===== src/rtl/poly_dds_pkg.sv =====
// Shared definitions for the poly_dds synthesizer: command opcodes, the
// command FSM state type and the per-opcode payload length.
package poly_dds_pkg;

  localparam logic [2:0] OP_FREQ = 3'd1;
  localparam logic [2:0] OP_ENV  = 3'd2;
  localparam logic [2:0] OP_WAVE = 3'd3;

  typedef enum logic [1:0] {
    ST_IDLE    = 2'd0,
    ST_PAYLOAD = 2'd1,
    ST_APPLY   = 2'd2
  } cmd_state_t;

  // Zero marks an opcode that the decoder rejects.
  function automatic logic [1:0] payload_len(input logic [2:0] op);
    case (op)
      OP_FREQ:         return 2'd2;
      OP_ENV, OP_WAVE: return 2'd1;
      default:         return 2'd0;
    endcase
  endfunction

endpackage


===== src/rtl/poly_dds_cmd_fsm.sv =====
// Byte-serial command decoder with payload holding register.
// Optional payload timeout is enabled by defining POLY_DDS_CMD_TIMEOUT_EN.
//
// state      | meaning
// ST_IDLE    | waiting for a command byte
// ST_PAYLOAD | collecting payload bytes, remain = bytes still expected
// ST_APPLY   | one cycle, wr_en high, target register updates at its end
module poly_dds_cmd_fsm
  import poly_dds_pkg::*;
#(
  parameter int VOICES      = 8,
  parameter int TIMEOUT_CYC = 4096
) (
  input  logic                       clk,
  input  logic                       nreset,
  input  logic                       cmd_valid,
  input  logic [7:0]                 cmd_data,
  output logic                       wr_en,
  output logic [$clog2(VOICES)-1:0]  wr_voice,
  output logic [2:0]                 wr_op,
  output logic [15:0]                wr_value,
  output logic                       cmd_err,
  output logic [7:0]                 last_cmd
);

  localparam int IDX_W = $clog2(VOICES);

  cmd_state_t  state;
  logic [7:0]  cmd_r;
  logic [1:0]  remain;
  logic        bad;
  logic [15:0] hold;
  logic [1:0]  len;
  logic        bad_voice;

`ifdef POLY_DDS_CMD_TIMEOUT_EN
  localparam int TO_W = $clog2(TIMEOUT_CYC + 1);
  logic [TO_W-1:0] to_cnt;
`endif

  assign len       = payload_len(cmd_data[7:5]);
  assign bad_voice = {1'b0, cmd_data[4:0]} >= 6'(VOICES);
  assign wr_voice  = cmd_r[IDX_W-1:0];
  assign wr_op     = cmd_r[7:5];
  assign wr_value  = hold;

  always_ff @(posedge clk or negedge nreset) begin
    if (!nreset) begin
      state    <= ST_IDLE;
      cmd_r    <= '0;
      remain   <= '0;
      bad      <= 1'b0;
      hold     <= '0;
      wr_en    <= 1'b0;
      cmd_err  <= 1'b0;
      last_cmd <= '0;
`ifdef POLY_DDS_CMD_TIMEOUT_EN
      to_cnt   <= '0;
`endif
    end else begin
      wr_en   <= 1'b0;
      cmd_err <= 1'b0;
      case (state)
        ST_PAYLOAD: begin
          if (cmd_valid) begin
            hold   <= {hold[7:0], cmd_data};
            remain <= remain - 2'd1;
`ifdef POLY_DDS_CMD_TIMEOUT_EN
            to_cnt <= TO_W'(TIMEOUT_CYC - 1);
`endif
            if (remain == 2'd1) begin
              state <= bad ? ST_IDLE : ST_APPLY;
              wr_en <= !bad;
            end
          end
`ifdef POLY_DDS_CMD_TIMEOUT_EN
          else if (to_cnt == '0) begin
            state   <= ST_IDLE;
            cmd_err <= 1'b1;
          end else begin
            to_cnt <= to_cnt - 1'b1;
          end
`endif
        end
        ST_APPLY: begin
          state    <= ST_IDLE;
          last_cmd <= cmd_r;
        end
        default: ;
      endcase
      // A byte landing in APPLY starts the next frame in the same cycle.
      if (cmd_valid && state != ST_PAYLOAD) begin
        if (len == 2'd0) begin
          cmd_err <= 1'b1;
        end else begin
          cmd_r   <= cmd_data;
          remain  <= len;
          bad     <= bad_voice;
          cmd_err <= bad_voice;
          state   <= ST_PAYLOAD;
`ifdef POLY_DDS_CMD_TIMEOUT_EN
          to_cnt  <= TO_W'(TIMEOUT_CYC - 1);
`endif
        end
      end
    end
  end

endmodule


===== src/rtl/poly_dds.sv =====
// Multi-voice DDS: register file, sample divider, voice scan over a shared ROM
// and mixer. Define POLY_DDS_CMD_TIMEOUT_EN to enable the command payload timeout.
module poly_dds
  import poly_dds_pkg::*;
#(
  parameter int VOICES      = 8,
  parameter int PHASE_W     = 32,
  parameter int FREQ_W      = 16,
  parameter int ADDR_W      = 12,
  parameter int WSEL_W      = 3,
  parameter int SAMPLE_W    = 8,
  parameter int ENV_W       = 8,
  parameter int DAC_W       = 8,
  parameter int DIV         = 500,
  parameter int TIMEOUT_CYC = 4096
) (
  input  logic                     clk,
  input  logic                     nreset,
  input  logic                     cmd_valid,
  input  logic [7:0]               cmd_data,
  output logic [WSEL_W+ADDR_W-1:0] rom_addr,
  input  logic [SAMPLE_W-1:0]      rom_q,
  output logic [DAC_W-1:0]         dac_out,
  output logic                     sample_strobe,
  output logic                     cmd_err,
  output logic [7:0]               last_cmd
);

  localparam int IDX_W  = $clog2(VOICES);
  localparam int DIV_W  = $clog2(DIV);
  localparam int PROD_W = SAMPLE_W + ENV_W;
  localparam int ACC_W  = PROD_W + IDX_W;

  logic [FREQ_W-1:0]  freq  [VOICES];
  logic [ENV_W-1:0]   env   [VOICES];
  logic [WSEL_W-1:0]  wave  [VOICES];
  logic [PHASE_W-1:0] phase [VOICES];

  logic              wr_en;
  logic [IDX_W-1:0]  wr_voice;
  logic [2:0]        wr_op;
  logic [15:0]       wr_value;

  poly_dds_cmd_fsm #(
    .VOICES      (VOICES),
    .TIMEOUT_CYC (TIMEOUT_CYC)
  ) u_cmd (
    .clk       (clk),
    .nreset    (nreset),
    .cmd_valid (cmd_valid),
    .cmd_data  (cmd_data),
    .wr_en     (wr_en),
    .wr_voice  (wr_voice),
    .wr_op     (wr_op),
    .wr_value  (wr_value),
    .cmd_err   (cmd_err),
    .last_cmd  (last_cmd)
  );

  always_ff @(posedge clk or negedge nreset) begin
    if (!nreset) begin
      for (int i = 0; i < VOICES; i++) begin
        freq[i] <= '0;
        env[i]  <= '0;
        wave[i] <= '0;
      end
    end else if (wr_en) begin
      case (wr_op)
        OP_FREQ: freq[wr_voice] <= wr_value[FREQ_W-1:0];
        OP_ENV:  env[wr_voice]  <= wr_value[7 -: ENV_W];
        OP_WAVE: wave[wr_voice] <= wr_value[WSEL_W-1:0];
        default: ;
      endcase
    end
  end

  logic [DIV_W-1:0]  div_cnt;
  logic              tick;
  logic              scan_on;
  logic [IDX_W-1:0]  scan_idx;
  logic              issue;
  logic [IDX_W-1:0]  issue_idx;
  logic              v1, v2, last1, last2;
  logic [ENV_W-1:0]  env_p1, env_p2;
  logic [ACC_W-1:0]  acc;
  logic [PROD_W-1:0] prod;
  logic [ACC_W-1:0]  acc_next;

  assign tick      = (div_cnt == DIV_W'(DIV - 1));
  assign issue     = tick | scan_on;
  assign issue_idx = tick ? '0 : scan_idx;
  assign prod      = rom_q * env_p2;
  assign acc_next  = acc + ACC_W'(prod);

  // Voice k is issued at t0+k so its address is on rom_addr at t0+1+k and its
  // sample reaches the mixer at t0+2+k; env rides a matching two-stage pipe.
  always_ff @(posedge clk or negedge nreset) begin
    if (!nreset) begin
      div_cnt       <= '0;
      scan_on       <= 1'b0;
      scan_idx      <= '0;
      rom_addr      <= '0;
      v1            <= 1'b0;
      v2            <= 1'b0;
      last1         <= 1'b0;
      last2         <= 1'b0;
      env_p1        <= '0;
      env_p2        <= '0;
      acc           <= '0;
      dac_out       <= '0;
      sample_strobe <= 1'b0;
      for (int i = 0; i < VOICES; i++) phase[i] <= '0;
    end else begin
      div_cnt <= tick ? '0 : div_cnt + 1'b1;

      if (tick) begin
        scan_on  <= 1'b1;
        scan_idx <= IDX_W'(1);
      end else if (scan_on) begin
        if (scan_idx == IDX_W'(VOICES - 1)) scan_on <= 1'b0;
        scan_idx <= scan_idx + 1'b1;
      end

      if (issue) begin
        rom_addr         <= {wave[issue_idx], phase[issue_idx][PHASE_W-1 -: ADDR_W]};
        phase[issue_idx] <= phase[issue_idx] + PHASE_W'(freq[issue_idx]);
        env_p1           <= env[issue_idx];
      end
      v1    <= issue;
      last1 <= issue && (issue_idx == IDX_W'(VOICES - 1));

      v2     <= v1;
      last2  <= last1;
      env_p2 <= env_p1;

      sample_strobe <= 1'b0;
      if (v2) begin
        if (last2) begin
          dac_out       <= acc_next[ACC_W-1 -: DAC_W];
          sample_strobe <= 1'b1;
          acc           <= '0;
        end else begin
          acc <= acc_next;
        end
      end
    end
  end

endmodule


===== config.mk =====
export PLATFORM = asap7
export DESIGN_NAME = poly_dds
export DESIGN_NICKNAME = d
export VERILOG_FILES = /design/src/rtl/poly_dds_pkg.sv /design/src/rtl/poly_dds_cmd_fsm.sv /design/src/rtl/poly_dds.sv
export SDC_FILE = /design/constraint.sdc
export NUM_CORES = 1
export LEC_CHECK = 0
export BUFFER_PORTS_ARGS = -buffer_cell BUFx4_ASAP7_75t_R
export CAP_MARGIN = 20
export CORE_MARGIN = 3
export CORE_UTILIZATION = 30
export CORNER = BC
export DETAILED_ROUTE_END_ITERATION = 10
export PLACE_DENSITY_LB_ADDON = 0.1
export SYNTH_ARGS = -nofsm -noshare
export SYNTH_HDL_FRONTEND = slang
export SYNTH_SLANG_ARGS = --single-unit
export TNS_END_PERCENT = 100

===== constraint.sdc =====
# times in ps, capacitances in fF
create_clock -name clk -period 750 [get_ports clk]
set_input_delay 150 -clock clk [delete_from_list [all_inputs] [get_ports clk]]
set_output_delay 150 -clock clk [all_outputs]
set_load 5 [all_outputs]

# Yosys cells after proc, flatten, opt, wreduce, memory -nomap -nowiden
# Index checks and enable logic that the tools add are counted.
# op_classes
add_sub_neg,5
n_bitwise,4
n_mux,50
eq_ne,13
reduce_logical,14
multipliers,1
n_lt_le_gt_ge,5
# ops
operator,n
$bwmux 256,1
$bwmux 128,1
$bmux 32 s3,1
$demux 32 s3,1
$mux 32,3
$bwmux 64,1
$bmux 16 s3,1
$demux 16 s3,1
$mux 16,3
$add 32x16->32,1
$bmux 8 s3,1
$bwmux 24,1
$demux 8 s3,1
$mux 8,3
$add 19x16->19,1
$mux 19,1
$mux 2,9
$mux 3,6
$mul 8x8->16,1
$eq 3x2->1 const B,4
$reduce_and 2->1,6
$mux 1,10
$add 9x1->9 const B,1
$bmux 3 s3,1
other kinds (22),32
# totals
wordCells,145
reg_bits,587
out_inout_bits,33
in_bits,19

# Depth between registers and ports, before layout
# Gate-level depths: netlist of run 1.
# logic_depth
depth_word,8
mapped_depth,22
ltp_nobuf,22

# Modules after synthesis
# Synthesis of run 1 repeated with hierarchy kept, for this count alone.
# unflattened
cells_unflattened,3352
hier_area_um2,486.812
# by_module_without_submodules
mod,area_per_inst_um2,instances,cells_per_inst,seq_area_each_um2
poly_dds,460.655,1,3174,207.736
poly_dds_cmd_fsm,26.157,1,178,14.784

# Worst setup path after synthesis of run 1
# No wires, ideal clock.
# synth_path
path_type,input-to-reg
startpoint,input rom_q[6]
endpoint,register acc[17]
n_path_buf,1
cell_stages,20
required_time_ps,735.1
setup_time_ps,14.9
arrival_ps,661.4
slack_ps,73.7
cell_sequence,BUFx2 NAND2x1 FAx1 FAx1 INVx1 FAx1 INVx1 FAx1 OA211x2 AO21x1 OA222x2 OR4x1 OA211x2 AOI211x1 NOR2x1 OA211x2 OR3x1 OA211x2 XNOR2x2 AO22x1
# synth_via
elab_chain_cells,3
# synth_lines
element,line,source
"start, declared",poly_dds.sv:22,"input logic [SAMPLE_W-1:0] rom_q,"
$mul 8x8->16,poly_dds.sv:92,assign prod = rom_q * env_p2;
$add 19x16->19,poly_dds.sv:93,assign acc_next = acc + ACC_W'(prod);
$mux 19,poly_dds.sv:138,if (last2) begin
"end signal, assigned",poly_dds.sv:143,acc <= acc_next;
"end, declared",poly_dds.sv:85,logic [ACC_W-1:0] acc;
# No other way between the ends.
# A chain may end at the register's enable or synchronous reset.

# Final worst setup path of run 1
# Ends and elaborated chain as after synthesis.

==> run metrics, run 1 <==
Die H 47.3 um; clock root buffer BUFx8; Global Route Usage Sum 7.57%; most frequent cells in the layout DFFASRHQNx1, TIEHIx1, NAND2x1, AND2x2, OA21x2; Worst Path Arrival 704 ps; PwrDens 5050 nW/um^2; Post-Synthesis Cells 3395; register-to-register setup slack 114 ps; reg-to-reg critical path startpoint env_p2[0]; nets 3923; final core utilization 32.9%; min Tclk post-route 645 ps; Port Buffers 51; CTS Hold Bufs 0; vias per cell 8.19; Slew Viols, Final 15; clock skew 10.4 ps; Area contributors post-synth DFFASRHQNx1, NAND2x1, AND2x2; maximum VDD drop 0.00194 V; Die X 47.3 um; area grow syn2layout 8.14%; TritonCTS buffer count 36; first-pass GRT wire length 20700 um; fin crit share 86.0%; 1st-pass router iterations 4; combinational power share 24.7%; placed wire-length estimate 9320 um; I/O pins 52; Max Cap Viol 0; clock slew at reported path FFs 13 ps; clk buf depth 3; slew at the pin closest to its max-slew limit 330 ps; DIE AREA 2230 sq um; Starting Density 30.4%; #FFs+latches synth 587; gp weighted congestion 0.567; WL/cell 3.39 um; fmax 1550 MHz; Psw 1.03 mW; insertion delay to the later sink of the worst-skew pair 80 ps; maximum level of the CTS H-tree 2; Setup Crit Path Kind primary input to flip-flop; layout cell share with drive strength beyond 1 29.1%; CTS sink count 587; ys async rst share 100%; Core Footprint 1680 sq um; Sw Ratio 36.9%; setup repair bufs after CTS 0; Iteration-0 DRC Markers 750; reg2reg end acc[17]; Min-Delay Endpoint v2; Critical Path Max Stage Delay 97 ps; DP Area 538 sq um; worst hold path class flip-flop to flip-flop; delay-heaviest family, CP adder cells; post-cts gate resize count 0; Primary FF master, synth DFFASRHQNx1; status complete, but fails checks; Slowest-stage cell, CP FAx1; total negative slack 0 ps; post-synth top area share 43.5%; Post-Route WL 14400 um; CTS tree done; area leader, netlist DFFASRHQNx1; violated checks slew limit; final setup violating endpoints 0; row cnt 151; cell area after synthesis 511 sq um; Worst R2R Path Depth 20; Critical Path End Type flip-flop; Hold Path Stages 1; post-route ant nets 0; # diodes 0; max_slew headroom -3.12%; sequence of cells on the critical path BUFx4 > AND2x2 > FAx1 > INVx1 > FAx1 > INVx1 > FAx1 > INVx1 > FAx1 > OA211x2 > AO32x1 > OR3x1 > OA211x2 > AOI211x1 > NOR2x1 > OA211x2 > OR3x1 > OA211x2 > XNOR2x2 > AO22x1; YS warnings 1; WP buf/inv 4; grt total ovfl 0; part of the Yosys area used for sequential elements 43.5%; CP Max Fanout 9; worst path required time 809 ps; hold wc startpoint v1; internal power consumption 1.76 mW; Final Instance Area 553 sq um; largest net degree at the start of global routing 96; RSZ-0062 raised after global routing no; clock share of power 34.5%; Leakage 289 nW; Via Count 34880; Final Hold Vio Count 0; Critical Path Start Type primary input; DRC viols 0; Seq pwr share 40.8%; vias in the first global route 30086; Distinct cells, synth 49; syn_area_per_cell 0.151 sq um
per-stage QoR:
step / power (mW) / instances / setup WS, ps / hold slack [ps]
2_1_floorplan: 1.72 / 3981 / 73.7 / 30.8
3_3_place_gp: 1.85 / 4196 / 30.8 / 31.5
3_5_place_dp: 1.85 / 4196 / 32.1 / 31.3
4_1_cts: 2.82 / 4259 / 108 / 31.4
5_1_grt: 2.89 / 4259 / 90.0 / 32.3
6_report: 2.79 / 4259 / 105 / 31.0
cells by family after synthesis:
| kind of cell | count (synthesis) | synth area share [%] |
|---|---|---|
| buffers and inverters | 489 | 5.95 |
| AO/OA/AOI/OAI | 1044 | 25.7 |
| AND/OR/NAND/NOR | 1120 | 19.7 |
| other | 1 | 0.00856 |
| XOR/XNOR | 84 | 2.64 |
| flip-flops | 587 | 43.5 |
| adder cells (fa/ha/maj) | 70 | 2.48 |
power groups by stage:
stage	clock, mW	sequential (mW)	combinational (mW)
2_1_floorplan	0	1.08	0.639
3_3_place_gp	0	1.16	0.691
4_1_cts	0.980	1.14	0.695
6_report	0.962	1.14	0.690
5_1_grt	1.02	1.15	0.728
3_5_place_dp	0	1.16	0.694
state kept, by name (all words and copies together), names as in the netlist, 2 cells and up:
signal          flops
u_cmd.remain        2
scan_idx            3
div_cnt             9
env_p1              8
freq              128
env_p2              8
rom_addr           15
dac_out             8
phase             256
acc                19
u_cmd.cmd_r         8
u_cmd.last_cmd      8
wave               24
env                64
u_cmd.wr_value     16
u_cmd.state         2
synth_stat cells, types with 9 or more instances:
library cell,instances
AND2x2,300
AND3x1,109
AND4x1,23
AND5x1,9
AO211x2,14
AO21x1,200
AO221x1,60
AO222x2,10
AO22x1,25
AO31x2,76
AOI211x1,19
AOI21x1,186
AOI221x1,15
AOI22x1,13
BUFx2,244
BUFx3,24
DFFASRHQNx1,587
FAx1,48
INVx1,213
MAJx2,22
NAND2x1,311
NOR2x1,155
OA211x2,103
OA21x2,229
OA222x2,18
OA22x2,10
OA31x2,9
OAI21x1,35
OAI22x1,11
OR2x2,69
OR3x1,68
OR4x1,56
XNOR2x2,55
XOR2x2,29
layout make-up:
cell class / instances / area [sq um]
Clock inverter: 12 / 1.40
Multi-Input combinational cell: 2318 / 258
Sequential cell: 587 / 223
Inverter: 213 / 9.35
Timing Repair Buffer: 113 / 11.4
Tap cell: 378 / 11.0
Fill cell: 7938 / 1130
Tie cell: 587 / 25.7
Clock buffer: 51 / 13.2
worst max path at each step:
stage	startpoint	endpoint	slack (ps)	cells past startpoint
2_1_floorplan	rom_q[6]	acc[17]	74	20
3_3_place_gp	rom_q[6]	acc[17]	31	20
3_5_place_dp	rom_q[6]	acc[17]	32	20
4_1_cts	env_p2[0]	acc[17]	108	20
5_1_grt	env_p2[0]	acc[17]	90	20
6_report	rom_q[6]	acc[17]	105	20
metal layers:
metal	global-route usage (%)	wire length, um
M6	0	0
M3	15.4	7050
M4	1.10	745
M5	0.773	172
M2	19.3	6460
M7	0	0
Power figures use the tool's default switching activity.
==> inputs of run 2 (changes only) <==
--- a/config.mk
+++ b/config.mk
@@ -5,6 +5,7 @@
 export SDC_FILE = /design/constraint.sdc
 export NUM_CORES = 1
 export LEC_CHECK = 0
+export ABC_AREA = 1
 export BUFFER_PORTS_ARGS = -buffer_cell BUFx4_ASAP7_75t_R
 export CAP_MARGIN = 20
 export CORE_MARGIN = 3
==> run metrics, run 2 <==
post-route ant nets 0; DIE AREA 2190 sq um; final setup margin 180 ps; TritonCTS buffer count 35; ys async rst share 100%; Setup Crit Path Kind flip-flop to flip-flop; syn_area_per_cell 0.139 sq um; top cells by count, synth DFFASRHQNx1, NOR2x1, INVx1; #FFs+latches synth 587; max_slew headroom 14.9%; Area contributors post-synth DFFASRHQNx1, NOR2x1, AO21x1; internal power consumption 1.72 mW; insertion delay to the later sink of the worst-skew pair 80 ps; final setup violating endpoints 0; part of the Yosys area used for sequential elements 44.6%; RSZ-0062 raised after global routing no; cell area after synthesis 499 sq um; vias per cell 7.25; maximum VDD drop 0.00243 V; combinational power share 24.3%; Final Hold Vio Count 0; area grow syn2layout 9.15%; gp weighted congestion 0.548; reg2reg end phase[191]; delay-heaviest family, CP simple AND/OR/NAND/NOR gates; Max Cap Viol 0; fin crit share 76.0%; maximum level of the CTS H-tree 2; worst hold path class flip-flop to flip-flop; min Tclk post-route 570 ps; clock slew at reported path FFs 14 ps; setup repair bufs after CTS 0; Primary FF master, synth DFFASRHQNx1; Starting Density 30.2%; clock share of power 35.6%; sequence of cells on the critical path INVx2 > OR3x1 > OAI21x1 > NOR2x2 > NAND3x1 > OAI21x1 > NOR2x1 > NOR2x1 > FAx1 > AOI21x1 > AOI21x1 > NOR2x1 > OAI21x1 > AOI21x1 > NAND2x2 > NOR2x1 > XNOR2x2 > AOI21x1; worst path required time 808 ps; Via Count 32656; Critical Path Start Type flip-flop; clk buf depth 3; PwrDens 4970 nW/um^2; register-to-register setup slack 180 ps; fmax 1750 MHz; Post-Route WL 13000 um; most frequent cells in the layout DFFASRHQNx1, TIEHIx1, NOR2x1, INVx1, AO21x1; CTS Hold Bufs 0; Final Instance Area 544 sq um; Distinct cells, synth 37; status finished clean; placed wire-length estimate 8240 um; Worst R2R Path Depth 18; final core utilization 33.0%; DP Area 530 sq um; Global Route Usage Sum 6.94%; pre-CTS setup slack 107 ps; reg-to-reg critical path startpoint div_cnt[2]; I/O pins 52; Biggest register phase; CTS tree done; vias in the first global route 29041; CP Max Fanout 19; row cnt 150; Worst Path Arrival 629 ps; Slowest-stage cell, CP NOR2x2; top-count cell post-synth DFFASRHQNx1; layout cell share with drive strength beyond 1 15.0%; Regs by FF count phase: 256 flops, freq: 128 flops, env: 64 flops; post-layout power 2.71 mW; largest net degree at the start of global routing 127; Critical Path Max Stage Delay 70 ps; WP buf/inv 1; 1st-pass router iterations 4; nets 4168; Hold Path Stages 1; Largest register FFs 256; Die X 46.8 um; post-cts gate resize count 0; total negative slack 0 ps; WL/cell 2.88 um; Iteration-0 DRC Markers 615; Port Buffers 51; Slew Viols, Final 0; first-pass GRT wire length 18900 um; slew at the pin closest to its max-slew limit 272 ps; clock skew 9.22 ps; YS warnings 1; Core Footprint 1650 sq um; Min-Delay Endpoint last2; Sw Ratio 36.6%; area leader, netlist DFFASRHQNx1; Seq pwr share 40.1%; DRC viols 0; Leakage 278 nW; clock root buffer BUFx8; Psw 0.990 mW; CTS sink count 587; hold wc startpoint last1; Post-Synthesis Cells 3593; Critical Path End Type flip-flop; Die H 46.8 um; post-synth top area share 44.6%; grt total ovfl 0; # diodes 0
run 2: stage by stage:
stage | instances | hold WS [ps]
CTS | 4503 | 31.2
global placement | 4436 | 31.1
finish | 4503 | 30.8
floorplan | 4179 | 30.8
detailed placement | 4440 | 31.3
global route | 4503 | 31.1
run 2: power groups by stage:
| stage | registers [mW] | clock network (mW) | logic, mW |
|---|---|---|---|
| floorplan | 1.03 | 0 | 0.616 |
| global placement | 1.11 | 0 | 0.662 |
| detailed placement | 1.11 | 0 | 0.663 |
| CTS | 1.09 | 0.983 | 0.665 |
| global route | 1.09 | 1.02 | 0.698 |
| finish | 1.09 | 0.963 | 0.659 |
run 2: layout make-up:
cell class	instances	area, sq um
clock buffers	54	13.6
inverters	434	19.0
fillers	7936	1100
multi-input cells	2349	240
well taps	376	11.0
repair buffers	107	11.6
flip-flops and latches	587	223
tie cells	587	25.7
clock inverters	9	0.919
run 2: worst max-delay path by stage:
| stage | from | to | cells after the start |
|---|---|---|---|
| final | div_cnt[2] | phase[191] | 18 |
| after CTS | div_cnt[2] | phase[191] | 18 |
| after global placement | rom_q[6] | dac_out[7] | 24 |
| after detailed placement | rom_q[6] | dac_out[7] | 24 |
| after global routing | div_cnt[0] | phase[31] | 19 |
| after floorplan | rom_q[1] | dac_out[7] | 24 |
run 2: logic make-up after synthesis:
| family | count (synthesis) | share of synthesized area, % |
|---|---|---|
| AO/OA/AOI/OAI | 1037 | 22.3 |
| XOR/XNOR | 87 | 2.80 |
| adder cells (fa/ha/maj) | 50 | 2.02 |
| buffers and inverters | 656 | 7.23 |
| flip-flops | 587 | 44.6 |
| other | 1 | 0.00877 |
| AND/OR/NAND/NOR | 1175 | 21.0 |
run 2: layer usage:
metal / track usage (%) / wire [um] / up-vias
M3: 14.0 / 6310 / 965
M7: 0 / 0 / -
M4: 1.31 / 670 / 106
M2: 17.5 / 5850 / 19795
M1: - / - / 11790
M5: 0.792 / 167 / 0
M6: 0 / 0 / 0
==> inputs of run 3 (changes only) <==
==> constraint.sdc (replaced) <==
# times in ps, capacitances in fF
create_clock -name clk -period 590 [get_ports clk]
set_input_delay 118 -clock clk [delete_from_list [all_inputs] [get_ports clk]]
set_output_delay 118 -clock clk [all_outputs]
set_load 5 [all_outputs]
==> run metrics, run 3 (same netlist as run 2, synthesis figures left out) <==
status finished clean; clk buf depth 3; min Tclk post-route 551 ps; final core utilization 33.4%; TritonCTS buffer count 37; max_slew headroom 7.63%; 1st-pass router iterations 4; CP Max Fanout 76; combinational power share 23.9%; Port Buffers 51; fmax 1810 MHz; worst hold path class flip-flop to flip-flop; RSZ-0062 raised after global routing no; Die X 46.8 um; M2 usage 17.7%; CTS sink count 587; fin crit share 93.4%; Sw Ratio 36.6%; largest net degree at the start of global routing 87; Post-Place Cells 4478; maximum level of the CTS H-tree 2; DIE AREA 2190 sq um; area grow syn2layout 10.3%; GR Layer Usage M4 1.03%; Worst Path Arrival 611 ps; WL/cell 2.86 um; Largest register FFs 256; clock share of power 37.0%; post-layout power 3.52 mW; Setup Crit Path Kind flip-flop to flip-flop; Hold Path Stages 1; multi-input logic area 240 sq um; Max Cap Viol 0; DRC viols 0; # diodes 0; clock skew 9.83 ps; Post-Route WL 13000 um; filler cell count 8068; vias per cell 7.26; Seq pwr share 39.1%; Biggest register phase; layout cell share with drive strength beyond 1 15.9%; grt total ovfl 0; CTS tree done; DP Area 534 sq um; M3 usage 14.2%; Core Footprint 1650 sq um; Final Hold Vio Count 0; CTS Hold Bufs 0; Regs by FF count phase: 256 flops, freq: 128 flops, env: 64 flops; Critical Path End Type flip-flop; grt peak-use layer M2; Iteration-0 DRC Markers 573; Critical Path Start Type flip-flop; Starting Density 30.2%; placed wire-length estimate 8330 um; Slew Viols, Final 0; I/O pins 52; gp weighted congestion 0.548; M2 Wirelength 5880 um; WL M4 607 um; clock root buffer BUFx8; FF/Latch Area 223 sq um; setup repair bufs after CTS 0; PwrDens 6410 nW/um^2; Final Instance Area 550 sq um; Leakage 286 nW; Via Count 33021; first-pass GRT wire length 19000 um; Post-Layout Cell Count 4546; DR WL M3 6340 um; internal power consumption 2.24 mW; post-route ant nets 0; post-cts gate resize count 0; Die H 46.8 um; Worst R2R Path Depth 18; vias in the first global route 29125; final setup violating endpoints 0; clock slew at reported path FFs 14 ps; row cnt 150; maximum VDD drop 0.00293 V; slew at the pin closest to its max-slew limit 296 ps; Global Route Usage Sum 6.99%; nets 4208; most frequent cells in the layout DFFASRHQNx1, TIEHIx1, NOR2x1, INVx1, AO21x1; worst path required time 649 ps; insertion delay to the later sink of the worst-skew pair 80 ps; Psw 1.29 mW
## run 3: worst paths after layout
check / endpoint / startpoint / slack, ps
setup reg to reg: phase[223] / div_cnt[8] / 39
setup / recovery: phase[223] / div_cnt[8] / 39
hold reg to reg: v2 / v1 / 32
hold / removal: v2 / v1 / 32
max in group asynchronous: env[34] / nreset / 381
min in group asynchronous: phase[100] / nreset / 49
## run 3: power by group through the flow
stage | sequential (mW) | clock, mW | combinational, mW
6_report | 1.38 | 1.30 | 0.843
5_1_grt | 1.39 | 1.37 | 0.892
4_1_cts | 1.38 | 1.33 | 0.851
3_5_place_dp | 1.41 | 0 | 0.849
3_3_place_gp | 1.41 | 0 | 0.847
2_1_floorplan | 1.31 | 0 | 0.783
## run 3: area by class of cell
class / count / area share (%)
clock buffers: 53 / 2.58
inverters: 434 / 3.46
flip-flops and latches: 587 / 40.4
clock inverters: 15 / 0.387
well taps: 376 / 1.99
multi-input cells: 2349 / 43.6
tie cells: 587 / 4.67
repair buffers: 145 / 2.84
## run 3: worst max-delay path: stages, from the launching register on
cell,delay (ps)
DFFASRHQNx1,46
INVx2,13
AND3x1,37
AOI21x1,32
BUFx24,33
NAND2x1,29
AND3x1,24
NOR2x1,9
NAND2x1,18
XNOR2x2,34
NOR2x1,12
NAND2x1,11
NOR2x1,11
OAI21x1,17
AOI21x1,41
NAND2x2,21
NOR2x1,12
XNOR2x2,39
AOI21x1,12
## run 3: metal layers
| metal | part of all wire (%) | vias to the layer above |
|---|---|---|
| M1 | - | 11872 |
| M2 | 45 | 20015 |
| M3 | 49 | 1032 |
| M4 | 4.7 | 102 |
| M5 | 1.4 | 0 |
| M6 | 0 | 0 |
| M7 | 0 | - |
## run 3: per-stage QoR
stage / worst slack [ps] / setup TNS (ps) / hold WS (ps)
floorplan: 16.5 / 0 / 30.8
global placement: -5.61 / -5.61 / 31.6
detailed placement: -7.44 / -7.44 / 31.5
CTS: 42.2 / 0 / 31.8
global route: 11.7 / 0 / 32.6
finish: 38.7 / 0 / 31.8
